===== config.mk =====
export PLATFORM = asap7
export DESIGN_NAME = uart_xfer_ctrl
export DESIGN_NICKNAME = d
export VERILOG_FILES = /design/src/rtl/aisys_pkg.sv /design/src/rtl/xfer_word_pack.sv /design/src/rtl/uart_xfer_ctrl.sv
export SDC_FILE = /design/constraint.sdc
export NUM_CORES = 1
export LEC_CHECK = 0
export BUFFER_PORTS_ARGS = -buffer_cell BUFx2_ASAP7_75t_R
export CAP_MARGIN = 20
export CORE_MARGIN = 1.2
export CORE_UTILIZATION = 51
export CORNER = TC
export DETAILED_ROUTE_END_ITERATION = 8
export PLACE_DENSITY = 0.79
export SLEW_MARGIN = 5
export SYNTH_ARGS = -nofsm -noshare
export SYNTH_HDL_FRONTEND = slang
export SYNTH_SLANG_ARGS = --single-unit

===== constraint.sdc =====
# times in ps, capacitances in fF
create_clock -name clk -period 600 [get_ports clk]
set_clock_uncertainty 15 [all_clocks]
set_input_delay 30 -clock clk [delete_from_list [all_inputs] [get_ports clk]]
set_output_delay 30 -clock clk [all_outputs]
set_load 1 [all_outputs]

===== src/rtl/aisys_pkg.sv =====
`default_nettype none
// ============================================================================
// Module   : aisys_pkg
// Purpose  : Shared transfer-controller state encoding and word geometry.
// Revision : 1.0 - initial release
// ============================================================================
package aisys_pkg;

  localparam int BYTES_PER_WORD = 4;

  typedef enum logic [2:0] {
    ST_IDLE     = 3'd0,
    ST_RX_BYTE  = 3'd1,
    ST_RX_WRITE = 3'd2,
    ST_TX_READ  = 3'd3,
    ST_TX_LAT   = 3'd4,
    ST_TX_BYTE  = 3'd5,
    ST_DONE     = 3'd6
  } xfer_state_t;

endpackage
`default_nettype wire


===== src/rtl/xfer_word_pack.sv =====
`default_nettype none
// ============================================================================
// Module   : xfer_word_pack
// Purpose  : 32-bit little-endian pack/unpack register with its byte index,
//            shared by the receive and transmit paths.
// Revision : 1.0 - initial release
// ============================================================================
module xfer_word_pack
  import aisys_pkg::*;
(
  input  logic        clk,
  input  logic        rst_n,
  input  logic        clr,
  input  logic        rx_push,
  input  logic [7:0]  rx_byte,
  input  logic        load,
  input  logic [31:0] load_word,
  input  logic        tx_adv,
  output logic [31:0] word,
  output logic [7:0]  byte_out,
  output logic [1:0]  byte_idx,
  output logic        last_byte
);

  logic [31:0] r_word;
  logic [1:0]  r_idx;

  // clr wins over load, which wins over the per-byte operations
  always_ff @(posedge clk) begin
    if (!rst_n) begin
      r_word <= '0;
      r_idx  <= '0;
    end else if (clr) begin
      r_word <= '0;
      r_idx  <= '0;
    end else if (load) begin
      r_word <= load_word;
      r_idx  <= '0;
    end else if (rx_push) begin
      r_word[{r_idx, 3'b000} +: 8] <= rx_byte;
      r_idx                        <= r_idx + 2'd1;
    end else if (tx_adv) begin
      r_idx <= r_idx + 2'd1;
    end
  end

  assign word      = r_word;
  assign byte_out  = r_word[{r_idx, 3'b000} +: 8];
  assign byte_idx  = r_idx;
  assign last_byte = (r_idx == 2'(BYTES_PER_WORD - 1));

endmodule
`default_nettype wire


===== src/rtl/uart_xfer_ctrl.sv =====
`default_nettype none
// ============================================================================
// Module   : uart_xfer_ctrl
// Purpose  : Moves XFER_WORDS 32-bit words between a byte UART and a word
//            buffer memory, in either direction, on a uart_en rising edge.
// Revision : 1.0 - initial release
// ============================================================================
module uart_xfer_ctrl
  import aisys_pkg::*;
#(
  parameter int XFER_WORDS = 16,
  parameter int ADDR_W     = 10,
  parameter int BASE_ADDR  = 0
) (
  input  logic              clk,
  input  logic              rst_n,
  input  logic              uart_en,
  input  logic              uart_wrSel,
  output logic              uart_done,
  input  logic              rx_valid,
  input  logic [7:0]        rx_data,
  output logic              tx_valid,
  output logic [7:0]        tx_data,
  input  logic              tx_ready,
  output logic [ADDR_W-1:0] mem_addr,
  output logic              mem_we,
  output logic [31:0]       mem_wdata,
  input  logic [31:0]       mem_rdata
);

  localparam int C_CNT_W = $clog2(XFER_WORDS + 1);
  localparam logic [C_CNT_W-1:0] C_LAST_CNT = C_CNT_W'(XFER_WORDS);

  xfer_state_t        r_state;
  xfer_state_t        w_state_nxt;
  logic               r_en_d;
  logic [C_CNT_W-1:0] r_count;
  logic [ADDR_W-1:0]  r_addr;

  logic               w_start;
  logic               w_step;
  logic               w_clr;
  logic               w_push;
  logic               w_load;
  logic               w_adv;
  logic [C_CNT_W-1:0] w_count_inc;
  logic               w_last_word;
  logic [31:0]        w_word;
  logic [7:0]         w_byte;
  logic [1:0]         w_byte_idx;
  logic               w_last_byte;

  xfer_word_pack u_pack (
    .clk       (clk),
    .rst_n     (rst_n),
    .clr       (w_clr),
    .rx_push   (w_push),
    .rx_byte   (rx_data),
    .load      (w_load),
    .load_word (mem_rdata),
    .tx_adv    (w_adv),
    .word      (w_word),
    .byte_out  (w_byte),
    .byte_idx  (w_byte_idx),
    .last_byte (w_last_byte)
  );

  assign w_count_inc = r_count + 1'b1;
  assign w_last_word = (w_count_inc == C_LAST_CNT);

  always_ff @(posedge clk) begin
    if (!rst_n) begin
      r_state <= ST_IDLE;
    end else begin
      r_state <= w_state_nxt;
    end
  end

  // Direction is captured by the branch taken at start, so later wrSel
  // changes cannot redirect a transfer in progress.
  always_comb begin
    w_state_nxt = r_state;
    w_start     = 1'b0;
    w_step      = 1'b0;
    w_clr       = 1'b0;
    w_push      = 1'b0;
    w_load      = 1'b0;
    w_adv       = 1'b0;
    mem_we      = 1'b0;
    tx_valid    = 1'b0;
    uart_done   = 1'b0;
    case (r_state)
      ST_IDLE: begin
        if (uart_en && !r_en_d) begin
          w_start     = 1'b1;
          w_clr       = 1'b1;
          w_state_nxt = uart_wrSel ? ST_RX_BYTE : ST_TX_READ;
        end
      end
      ST_RX_BYTE: begin
        if (!uart_en) begin
          w_state_nxt = ST_IDLE;
        end else if (rx_valid) begin
          w_push = 1'b1;
          if (w_last_byte) w_state_nxt = ST_RX_WRITE;
        end
      end
      ST_RX_WRITE: begin
        if (!uart_en) begin
          w_state_nxt = ST_IDLE;
        end else begin
          mem_we      = 1'b1;
          w_step      = 1'b1;
          w_state_nxt = w_last_word ? ST_DONE : ST_RX_BYTE;
        end
      end
      ST_TX_READ: begin
        w_state_nxt = uart_en ? ST_TX_LAT : ST_IDLE;
      end
      ST_TX_LAT: begin
        if (!uart_en) begin
          w_state_nxt = ST_IDLE;
        end else begin
          w_load      = 1'b1;
          w_state_nxt = ST_TX_BYTE;
        end
      end
      ST_TX_BYTE: begin
        if (!uart_en) begin
          w_state_nxt = ST_IDLE;
        end else begin
          tx_valid = 1'b1;
          if (tx_ready) begin
            w_adv = 1'b1;
            if (w_last_byte) begin
              w_step      = 1'b1;
              w_state_nxt = w_last_word ? ST_DONE : ST_TX_READ;
            end
          end
        end
      end
      ST_DONE: begin
        uart_done   = 1'b1;
        w_state_nxt = ST_IDLE;
      end
      default: w_state_nxt = ST_IDLE;
    endcase
  end

  always_ff @(posedge clk) begin
    if (!rst_n) begin
      r_en_d  <= 1'b0;
      r_count <= '0;
      r_addr  <= '0;
    end else begin
      r_en_d <= uart_en;
      if (w_start) begin
        r_count <= '0;
        r_addr  <= ADDR_W'(BASE_ADDR);
      end else if (w_step) begin
        r_count <= w_count_inc;
        r_addr  <= r_addr + 1'b1;
      end
    end
  end

  assign mem_addr  = r_addr;
  assign mem_wdata = w_word;
  assign tx_data   = w_byte;

endmodule
`default_nettype wire

Word level (Yosys, flattened, before mapping)
Index checks and enable logic that the tools add are counted.

Register bits after elaboration: 53. Logic and storage cells: 71. Output and inout bits: 53. Input bits: 46.

Multiplexer cells: 36. Shifts and indexed selects: 3. Add/subtract/negate cells: 4. Bitwise logic cells: 1. Reductions and logical operators: 8. Equality and inequality tests: 13.

Operator list (count): 32-bit two-way mux (2); 3-bit two-way mux (12); 32-bit bitwise mux (1); 8-bit by 7-bit variable shift with 32-bit output, first input constant (1); 32-bit by 6-bit indexed part select with 8-bit output (1); 8-bit by 7-bit indexed part select with 32-bit output (1); 3-bit case mux with 6 select lines (1); 1-bit two-way mux (16); 10-bit by 1-bit adder with 10-bit output, second input constant (1); 3-bit == test, second input constant (3); 5-bit negator with 7-bit output (1); 3-bit by 2-bit == test with 1-bit output, second input constant (2); 2-bit two-way mux (3); 3-bit by 2-bit inequality test with 1-bit output, second input constant (2); 3-bit inequality test, second input constant (2); 5-bit by 1-bit adder with 5-bit output, second input constant (1); 5-bit == test, second input constant (1); 5-bit AND reduction (1); 2-bit nonzero test (2); 3-bit by 1-bit == test with 1-bit output, second input constant (1); 3-bit zero test (1); 3-bit OR reduction (1); 2-bit by 1-bit adder with 2-bit output, second input constant (1); 2-bit == test, second input constant (1); other kinds (6) (6).

Logic depth before layout (Yosys ltp)
Gate-level depths: netlist of run 1.

Word-level depth: 7. Gate-level depth with buffers: 7.

Modules after synthesis
A second synthesis of run 1 with hierarchy kept.

Cell total of the unflattened synthesis: 374. Area total of the unflattened synthesis: 46.087 um^2.

Modules (own cells, without submodules): xfer_word_pack (cells an instance 248, area an instance 30.720 um^2, times used 1, sequential area each 9.914 um^2); uart_xfer_ctrl (cells an instance 126, area an instance 15.367 um^2, times used 1, sequential area each 5.540 um^2).

Worst setup path after synthesis of run 1
Ideal clock, no wire load.

Path kind: register -> register. From: register r_state[0]. To: register r_count[0]. Data required time: 567.8 ps. Setup slack: 320.5 ps. Setup time: 17.2 ps. Clock period less this slack: 279.5 ps. Arrival: 247.3 ps. Stages on the path, launching flop included: 7. Cell sequence: DFFHQNx1 > OR2x2 > OR4x1 > BUFx2 > AND2x4 > XOR2x2 > AND2x2.

Longest elaborated chain between the ends: 3. Elaborated cells between the ends (all ways): 6.

RTL lines: start, declared (line uart_xfer_ctrl.sv:34) `xfer_state_t r_state;`; start signal, assigned (line uart_xfer_ctrl.sv:75) `r_state <= w_state_nxt;`; 3-bit zero test (line uart_xfer_ctrl.sv:92) `case (r_state)`; 1-bit two-way mux (line uart_xfer_ctrl.sv:92); 2-bit OR reduction (no source line); end signal, assigned (line uart_xfer_ctrl.sv:161) `r_count <= w_count_inc;`; end, declared (line uart_xfer_ctrl.sv:37) `logic [C_CNT_W-1:0] r_count;`.

Parallel ways exist; a longest one is shown, timed or not. A chain may end at the register's enable or synchronous reset.

Worst setup path after layout of run 1
From: register u_pack.r_idx[0], in the netlist u_pack.byte_idx[0]. To: output tx_data[3].

Longest elaborated chain between the ends: 1.

RTL lines: start, declared (line xfer_word_pack.sv:26) `logic [1:0] r_idx;`; start signal, assigned (line xfer_word_pack.sv:41) `r_idx <= r_idx + 2'd1;`; start signal, assigned (line xfer_word_pack.sv:43) `r_idx <= r_idx + 2'd1;`; 32-bit by 6-bit indexed part select with 8-bit output (line xfer_word_pack.sv:48) `assign byte_out = r_word[{r_idx, 3'b000} +: 8];`; end, declared (line uart_xfer_ctrl.sv:23) `output logic [7:0] tx_data,`.

Every way passes these cells.

==> results.md, run 1 <==
- Status: finished clean
- Kind of critical path: flop to output port
- Die span in y: between 10 and 15 µm
- Post-synth top cells: DFFHQNx1 (53), INVx1 (50), AO21x1 (44), NOR2x1 (42), OA21x2 (34)
- R2r endpoint: u_pack.word[7]
- Fin area: 60.0 µm²
- H-tree level count: 2
- Routed Antenna Nets: 0
- Crit path max fanout: 25
- Synth Cell Area: between 40 and 50 µm²
- CP Capture Type: output port
- Fraction of layout instances using a drive strength above 1: a little over half
- Cells after DPL: ~530
- Clk slew on worst S/H paths: roughly 54 ps
- R2r worst-path depth: 5
- Worst hold path stage count: 4
- CTS tree: built
- Beginning of the worst register-to-register path: r_state[0]
- DR vias/cell: ~6.4
- Register bit total from synthesis: 53
- Max VDD drop: about 1700 µV
- Setup_tns: 0 ps
- Fmax: approximately 2600 MHz
- Total wire length: 1060 µm
- Core area: 86.8 µm²
- R2R setup slack: between 200 and 250 ps
- Slew margin rel.: between 20% and 30%
- Max Root-Sink Buffers: 2
- Clock sinks: 53
- Yosys warns: 1
- # DRC: 0
- Hold endpoint: u_pack.word[14]
- Max-cap violation count: 0
- Period utilization: a little under two thirds
- Number of setup buffers added after CTS: 0
- GRT overflow: 0
- Min-delay src: rx_data[6]
- Power Dens Cells: around 6100 mW/mm²
- Avg Cell Area, Syn: 0.118 µm²
- RSZ-0062 raised after global routing: no
- Input/output buffers: 98
- Die width: 11.9 µm
- Top FF cell, synth: DFFHQNx1
- Number of nets in the layout: ~600
- Worst endpoint required time: around 560 ps
- Post-synth cell types: 28
- Fin cells: between 600 and 700
- Global-route wire length before repair: 1680 µm
- Syn nets: 437
- Sequential element share of the synthesized area: 33.5%
- Full die area: around 140 µm²
- Synth async-reset ratio: 0%
- P_leak: approximately 63 nW
- Setup violators final: 0
- Ports: between 90 and 100
- Drt first pass iters: 3
- Final Power: ~0.00037 W
- Gr usage total: under 10%
- Row cnt: 34
- Largest net degree at the start of global routing: 50
- Antenna Cells: 0
- Starting Density: 53.1%
- Startpoint types: flop
- Gpl congestion: ~0.53
- Hold Violations, Final: 0
- Wire length on M3: 511 µm
- Worst-margin pin slew: between 200 and 250 ps
- Clock Latency Late Sink: 62 ps
- Worst endpoint data arrival time: 339 ps
- Min Tclk post-route: about 380 ps
- Hold Path Class: input pin to flop
- Top cells by area, synth: DFFHQNx1 (34%), AO21x1 (8.4%), NOR2x1 (8.0%), OA21x2 (7.5%), OA211x2 (7.3%)
- Count leader, synth: DFFHQNx1
- Top cell type by total area after synthesis: DFFHQNx1
- Cells after synthesis: a little under 400
- Final slew viol count: 0
- Post-DP HPWL: around 750 µm
- Hold slack: roughly 8.7 ps
- Vias post-DR: between 3000 and 4000
- WL M2: around 370 µm
- M4 wire length: 119 µm
- Post-synth top area share: between 30% and 40%
- Vias in the first global route: about 3800
- Placed inst area: roughly 53 µm²
- Total CTS buffers: 5
- Clk root buf: BUFx2
- Avg WL per Cell: 1.70 µm
- DR iter-0 viols: 93
- P&R area growth vs syn: 30.1%
## flip-flops by register name, summed over array words and instances (netlist names)
signal and count:
mem_addr 10, r_count 5, r_en_d 1, r_state 3
u_pack.byte_idx 2, u_pack.word 32
## logic make-up (layout without fill, tap and decap cells)
kind of cell / count (synthesis) / in the layout / share of synthesized area, %
simple gates: 136 / 136 / 27.9
xor+xnor: 8 / 8 / 2.78
flops: 53 / 53 / 33.5
buf+inv: 75 / 236 / 9.52
compound gates: 119 / 119 / 26.3
## how the worst max path moves through the flow
stage	startpoint	end	slack [ps]
after floorplan	r_state[0]	r_count[0]	320
after global placement	r_state[0]	r_state[2]	251
after detailed placement	r_state[0]	r_state[0]	249
after CTS	u_pack.byte_idx[0]	tx_data[2]	218
after global routing	u_pack.byte_idx[0]	tx_data[3]	205
final	u_pack.byte_idx[0]	tx_data[3]	216
## power by group
group,internal [W],switching (W),leakage [nW]
Sequential,0.000130,0.0000164,11.7
Clock,0.0000333,0.0000369,1.52
Combinational,0.0000827,0.0000681,49.6
Total,0.000246,0.000121,62.8
## critical path, cell delays in order (launching register included)
cell and delay, ps:
DFFHQNx1 110, BUFx3 65, NAND2x1 15, OA211x2 38
AO21x1 23, BUFx2 20
## timing repair
action | in CTS | in global routing
hold buffers | 76 | 2
hold endpoints to repair | 37 | 3
resized for setup | 0 | 0
## metrics by stage
stage / utilization (%) / setup WS [ps]
2_1_floorplan: - / 320
3_3_place_gp: 61.3 / 251
3_5_place_dp: 61.3 / 249
4_1_cts: 69.0 / 218
5_1_grt: 69.1 / 205
6_report: 69.1 / 216
## per-layer routing
layer | global-route usage [%] | share of wire, % | up-vias
M2 | 19.0 | 35 | 2074
M1 | - | - | 1627
M6 | 0 | 0 | 0
M7 | 0 | 0 | -
M4 | 2.82 | 11 | 57
M3 | 19.0 | 48 | 234
M5 | 3.15 | 5.2 | 0
## cell usage in the layout, fill, tap and decap left out, drive strengths merged
cell type,instances
AND2,27
AND3,9
AND4,3
AND5,3
AO21,44
AO32,1
AOI21,3
BUF,184
DFFHQN,53
INV,52
NAND2,15
NAND3,1
NOR2,42
OA21,34
OA211,29
OAI21,8
OR2,8
OR3,23
OR4,3
OR5,2
XNOR2,6
XOR2,2
## layout make-up
cell class	instances	area (µm²)
fillers	485	26.8
multi-input cells	263	26.2
flip-flops and latches	53	15.5
repair buffers	177	12.9
inverters	51	2.25
well taps	68	1.98
clock buffers	7	1.01
clock inverters	1	0.117
No activity file was read; power rests on OpenSTA's default activity.
==> inputs of run 2 (changes only) <==
==> constraint.sdc (replaced) <==
# times in ps, capacitances in fF
create_clock -name clk -period 370 [get_ports clk]
set_clock_uncertainty 15 [all_clocks]
set_input_delay 18.5 -clock clk [delete_from_list [all_inputs] [get_ports clk]]
set_output_delay 18.5 -clock clk [all_outputs]
set_load 1 [all_outputs]
==> results.md, run 2 (same netlist as run 1, synthesis figures left out) <==
- Setup violators final: 0 (unchanged)
- Clock Latency Late Sink: 62 ps (about the same)
- Gpl congestion: 0.540 (was 0.530)
- Commonest non-fill, non-tap cell in the layout: BUFx2 (unchanged)
- Hold slack: 6.69 ps (was 8.72 ps)
- DR iter-0 viols: 81 (was 93)
- Global-route wire length before repair: 1800 µm (was 1680 µm)
- Setup_tns: 0 ps (unchanged)
- Core area: 86.8 µm² (unchanged)
- Leading cell types in the layout, fill and taps excluded: BUFx2 (216), DFFHQNx1 (53), INVx1 (50) (was BUFx2 (181), DFFHQNx1 (53), INVx1 (50))
- Max FFs per register: 32 (unchanged)
- Fraction of layout instances using a drive strength above 1: 56.8% (was 53.6%)
- Die width: 11.9 µm (unchanged)
- Antenna Cells: 0 (unchanged)
- P&R area growth vs syn: 37.9% (was 30.1%)
- Final slew viol count: 0 (unchanged)
- Period utilization: about 87%
- # DRC: 0 (unchanged)
- Worst endpoint data arrival time: 357 ps (was 339 ps)
- Min Tclk post-route: roughly 320 ps
- Avg WL per Cell: 1.68 µm (was 1.70 µm)
- Clk slew on worst S/H paths: 58 ps (was 54 ps)
- Hold Path Class: input pin to flop (unchanged)
- Max Root-Sink Buffers: 2 (unchanged)
- Power Dens Cells: 9910 mW/mm² (was 6120 mW/mm²)
- Slew margin rel.: 73.3% (was 22.1%)
- CP Capture Type: flop (was output port)
- Ports: 99 (unchanged)
- Max VDD drop: 3070 µV (was 1720 µV)
- Row cnt: 34 (unchanged)
- GRT overflow: 0 (unchanged)
- Number of nets in the layout: 637 (was 597)
- Die span in y: 11.9 µm (unchanged)
- H-tree level count: 2 (unchanged)
- Input/output buffers: 98 (unchanged)
- Fmax: between 3000 and 4000 MHz
- WL M2: 384 µm (was 368 µm)
- RSZ-0062 raised after global routing: no (unchanged)
- Hold Violations, Final: 0 (unchanged)
- Vias in the first global route: 4143 (was 3811)
- Max-cap violation count: 0 (unchanged)
- CTS tree: built (unchanged)
- Drt first pass iters: 4 (was 3)
- DP Worst Slack: 75.1 ps (was 249 ps)
- Total wire length: 1110 µm (was 1060 µm)
- Clock sinks: 53 (unchanged)
- Worst-margin pin slew: 85.5 ps (was 249 ps)
- Total CTS buffers: 5 (unchanged)
- M4 wire length: 120 µm (was 119 µm)
- Crit path max fanout: 37 (was 25)
- Final Core Density: 73.2% (was 69.1%)
- Kind of critical path: flop to flop (was flop to output port)
- Status: finished clean (unchanged)
- P_leak: 67.5 nW (was 62.8 nW)
- Worst endpoint required time: 405 ps (was 555 ps)
- Gr usage total: 9.60% (was 9.07%)
- Starting Density: 53.1% (unchanged)
- Vias post-DR: 4178 (was 3992)
- Routed Antenna Nets: 0 (unchanged)
- Clk root buf: BUFx2 (unchanged)
- Wire length on M3: 555 µm (was 511 µm)
- Min setup slack post-route: 48.2 ps (was 216 ps)
- Largest net degree at the start of global routing: 38 (was 50)
- Full die area: 142 µm² (unchanged)
- DR vias/cell: 6.33 (was 6.44)
- Startpoint types: flop (unchanged)
- Post-DP HPWL: 777 µm (was 750 µm)
==> run 2: layout make-up <==
class / instances / area, µm²
Tap cell: 68 / 1.98
Clock inverter: 1 / 0.350
Inverter: 51 / 2.25
Sequential cell: 53 / 15.5
Timing Repair Buffer: 217 / 16.0
Clock buffer: 7 / 1.24
Multi-Input combinational cell: 263 / 26.2
Fill cell: 444 / 23.2
==> run 2: report_power, final <==
part           switching, W  internal (W)  leakage, nW
clock             0.0000622     0.0000701         1.95
sequential        0.0000254      0.000210         11.7
combinational      0.000117      0.000144         53.9
==> run 2: path summary, 6_finish.rpt <==
kind	start	endpoint	slack, ps	cells past startpoint
max	u_pack.byte_idx[0]	u_pack.word[31]	48	7
min	rst_n	r_state[1]	7	5
max reg2reg	u_pack.byte_idx[0]	u_pack.word[31]	48	7
min reg2reg	r_count[2]	r_count[2]	53	2
==> run 2: critical path, cell delays in order (launching register included) <==
cell and delay, ps:
DFFHQNx1 67, BUFx6f 37, NOR2x1 21, AND4x2 70
AND2x2 34, OR3x1 15, OA211x2 26, BUFx2 18
==> run 2: per-stage QoR <==
| step | cells | cell area [µm²] | power (W) |
|---|---|---|---|
| finish | 660 | 63.5 | 0.000629 |
| global placement | 539 | 53.7 | 0.000470 |
| detailed placement | 539 | 53.7 | 0.000472 |
| floorplan | 391 | 46.1 | 0.000423 |
| global route | 660 | 63.5 | 0.000650 |
| CTS | 657 | 63.3 | 0.000627 |
==> run 2: routing by layer <==
layer / track usage [%] / share of wire, % / vias up
M1: - / - / 1707
M2: 19.8 / 35 / 2152
M3: 21.0 / 50 / 266
M4: 2.68 / 11 / 53
M5: 2.82 / 4.7 / 0
M6: 0 / 0 / 0
M7: 0 / 0 / -
==> run 2: repair_timing <==
| action | 4_1_cts | 5_1_grt |
|---|---|---|
| endpoints found under the hold margin | 38 | 4 |
| setup buffers | 0 | 0 |
| hold buffers | 110 | 3 |
| gates resized for setup | 0 | 0 |
==> inputs of run 3 (changes only) <==
--- a/config.mk
+++ b/config.mk
@@ -5,13 +5,13 @@
 export SDC_FILE = /design/constraint.sdc
 export NUM_CORES = 1
 export LEC_CHECK = 0
-export BUFFER_PORTS_ARGS = -buffer_cell BUFx2_ASAP7_75t_R
 export CAP_MARGIN = 20
 export CORE_MARGIN = 1.2
 export CORE_UTILIZATION = 51
 export CORNER = TC
 export DETAILED_ROUTE_END_ITERATION = 8
-export PLACE_DENSITY = 0.79
+export DONT_BUFFER_PORTS = 1
+export PLACE_DENSITY = 0.69
 export SLEW_MARGIN = 5
 export SYNTH_ARGS = -nofsm -noshare
 export SYNTH_HDL_FRONTEND = slang
==> results.md, run 3 (same netlist as run 1, synthesis figures left out) <==
- Antenna Cells: 0 (unchanged)
- DP Worst Slack: 57.2 ps (was 75.1 ps)
- Gpl congestion: 0.537 (was 0.540)
- Min setup slack post-route: 27.3 ps (was 48.2 ps)
- Sequential share of power: 37.8% (was 37.4%)
- DR vias/cell: 6.65 (was 6.33)
- Gr usage total: 9.17% (was 9.60%)
- Min Tclk post-route: 343 ps (was 322 ps)
- Clk root buf: BUFx2 (unchanged)
- Global-route wire length before repair: 1670 µm (was 1800 µm)
- Fillers: 478 (was 444)
- Largest net degree at the start of global routing: 50 (was 38)
- Worst endpoint required time: 407 ps (was 405 ps)
- Startpoint types: flop (unchanged)
- Core area: 86.8 µm² (unchanged)
- Die width: 11.9 µm (unchanged)
- R2r endpoint: u_pack.word[5] (was u_pack.word[31])
- Routed Antenna Nets: 0 (unchanged)
- Number of nets in the layout: 583 (was 637)
- Fmax: 2920 MHz (was 3110 MHz)
- R2R setup slack: 27 ps (was 48 ps)
- P_leak: 61.5 nW (was 67.5 nW)
- Ports: 99 (unchanged)
- P_int: 0.000420 W (was 0.000425 W)
- Min-delay src: mem_rdata[9] (was rst_n)
- Max-cap violation count: 0 (unchanged)
- Commonest non-fill, non-tap cell in the layout: BUFx2 (unchanged)
- Input/output buffers: 0 (was 98)
- Starting Density: 53.1% (unchanged)
- Post-DP HPWL: 751 µm (was 777 µm)
- CTS tree: built (unchanged)
- Kind of critical path: flop to flop (unchanged)
- Final slew viol count: 0 (unchanged)
- Crit path max fanout: 15 (was 37)
- Vias in the first global route: 3624 (was 4143)
- Cts repair resizes: 0 (unchanged)
- Worst hold path stage count: 5 (unchanged)
- Hold Path Class: input pin to flop (unchanged)
- Beginning of the worst register-to-register path: r_state[0] (was u_pack.byte_idx[0])
- Fraction of layout instances using a drive strength above 1: 52.4% (was 56.8%)
- Total CTS buffers: 5 (unchanged)
- Clock Latency Late Sink: 63 ps (was 62 ps)
- Max Root-Sink Buffers: 2 (unchanged)
- Worst endpoint data arrival time: 379 ps (was 357 ps)
- Hold Violations, Final: 0 (unchanged)
- P&R area growth vs syn: 29.2% (was 37.9%)
- Setup violators final: 0 (unchanged)
- Clk slew on worst S/H paths: 56 ps (was 58 ps)
- Worst-margin pin slew: 129 ps (was 85.5 ps)
- Number of setup buffers added after CTS: 0 (unchanged)
- Clock share of power: 21.3% (was 21.0%)
- Total wire length: 1180 µm (was 1110 µm)
- Full die area: 142 µm² (unchanged)
- Max FFs per register: 32 (unchanged)
- Clock sinks: 53 (unchanged)
- Power Dens Cells: 10500 mW/mm² (was 9910 mW/mm²)
- Vias post-DR: 4027 (was 4178)
- Status: finished clean (unchanged)
- RSZ-0062 raised after global routing: no (unchanged)
- Die span in y: 11.9 µm (unchanged)
- GRT overflow: 0 (unchanged)
- Fin area: 59.6 µm² (was 63.5 µm²)
- Avg WL per Cell: 1.95 µm (was 1.68 µm)
- # DRC: 0 (unchanged)
- Switching power share of the total: 33.0% (was 32.5%)
- Logic pwr share: 40.9% (was 41.5%)
- R2r worst-path depth: 7 (unchanged)
- CP Capture Type: flop (unchanged)
- Slew margin rel.: 59.8% (was 73.3%)
- Max VDD drop: 3380 µV (was 3070 µV)
- Setup_tns: 0 ps (unchanged)
- H-tree level count: 2 (unchanged)
- Switching Power: 0.000206 W (was 0.000205 W)
- Period utilization: 92.6% (was 87.0%)
- Row cnt: 34 (unchanged)
- Hold endpoint: u_pack.word[9] (was r_state[1])
- DR iter-0 viols: 110 (was 81)
- Drt first pass iters: 3 (was 4)
- Leading cell types in the layout, fill and taps excluded: BUFx2 (162), DFFHQNx1 (53), INVx1 (50) (was BUFx2 (216), DFFHQNx1 (53), INVx1 (50))
- Placed inst area: 46.4 µm² (was 53.7 µm²)
## run 3: cell types whose count changed in the layout (fill, tap and decap cells not counted)
| cell | delta |
|---|---|
| BUFx2 | -54 |
| BUFx6f | -1 |
| OA21x2 | +1 |
## run 3: per-stage QoR
stage | util [%] | instances | power (W) | hold slack [ps]
floorplan | - | 391 | 0.000423 | 5.55
global placement | 53.5 | 440 | 0.000436 | 8.54
detailed placement | 53.5 | 440 | 0.000437 | 7.15
CTS | 63.8 | 549 | 0.000607 | -27.6
global route | 68.7 | 606 | 0.000646 | -0.396
finish | 68.7 | 606 | 0.000626 | 3.96
## run 3: power groups by stage
stage | clock [W] | combinational (W) | sequential (W)
floorplan | 0 | 0.000182 | 0.000240
global placement | 0 | 0.000192 | 0.000244
detailed placement | 0 | 0.000193 | 0.000244
CTS | 0.000134 | 0.000237 | 0.000236
global route | 0.000139 | 0.000268 | 0.000239
finish | 0.000133 | 0.000256 | 0.000236
## run 3: how the worst max path moves through the flow
stage / start / endpoint / cells after the start
finish: r_state[0] / u_pack.word[5] / 7
detailed placement: r_state[1] / u_pack.word[13] / 5
global placement: r_state[2] / u_pack.word[14] / 5
floorplan: r_state[0] / r_count[0] / 6
global route: r_state[0] / u_pack.word[5] / 7
CTS: r_state[1] / u_pack.word[4] / 7
## run 3: layout make-up
cell class,count,area [µm²],share of cell area (%)
Clock buffer,7,1.24,2.08
Clock inverter,1,0.350,0.588
Inverter,51,2.25,3.77
Multi-Input combinational cell,264,26.3,44.2
Sequential cell,53,15.5,25.9
Tap cell,68,1.98,3.33
Timing Repair Buffer,162,11.9,20.0
## run 3: what timing repair did
action	4_1_cts	5_1_grt
hold buffers	101	56
setup endpoints to repair	0	6
hold endpoints to repair	38	43
## run 3: routing by layer
layer,up-vias,global-route usage [%],wire [µm]
M1,1601,-,-
M6,0,0,0
M2,2149,18.8,394
M3,225,19.4,594
M7,-,0,0
M5,0,2.53,47
M4,52,3.65,143
## run 3: critical path: stages (launching register included)
cell and delay (ps):
DFFHQNx1 84, INVx2 34, OR3x1 73, BUFx6f 42, OA21x2 24, BUFx2 18
OA21x2 21, BUFx2 18
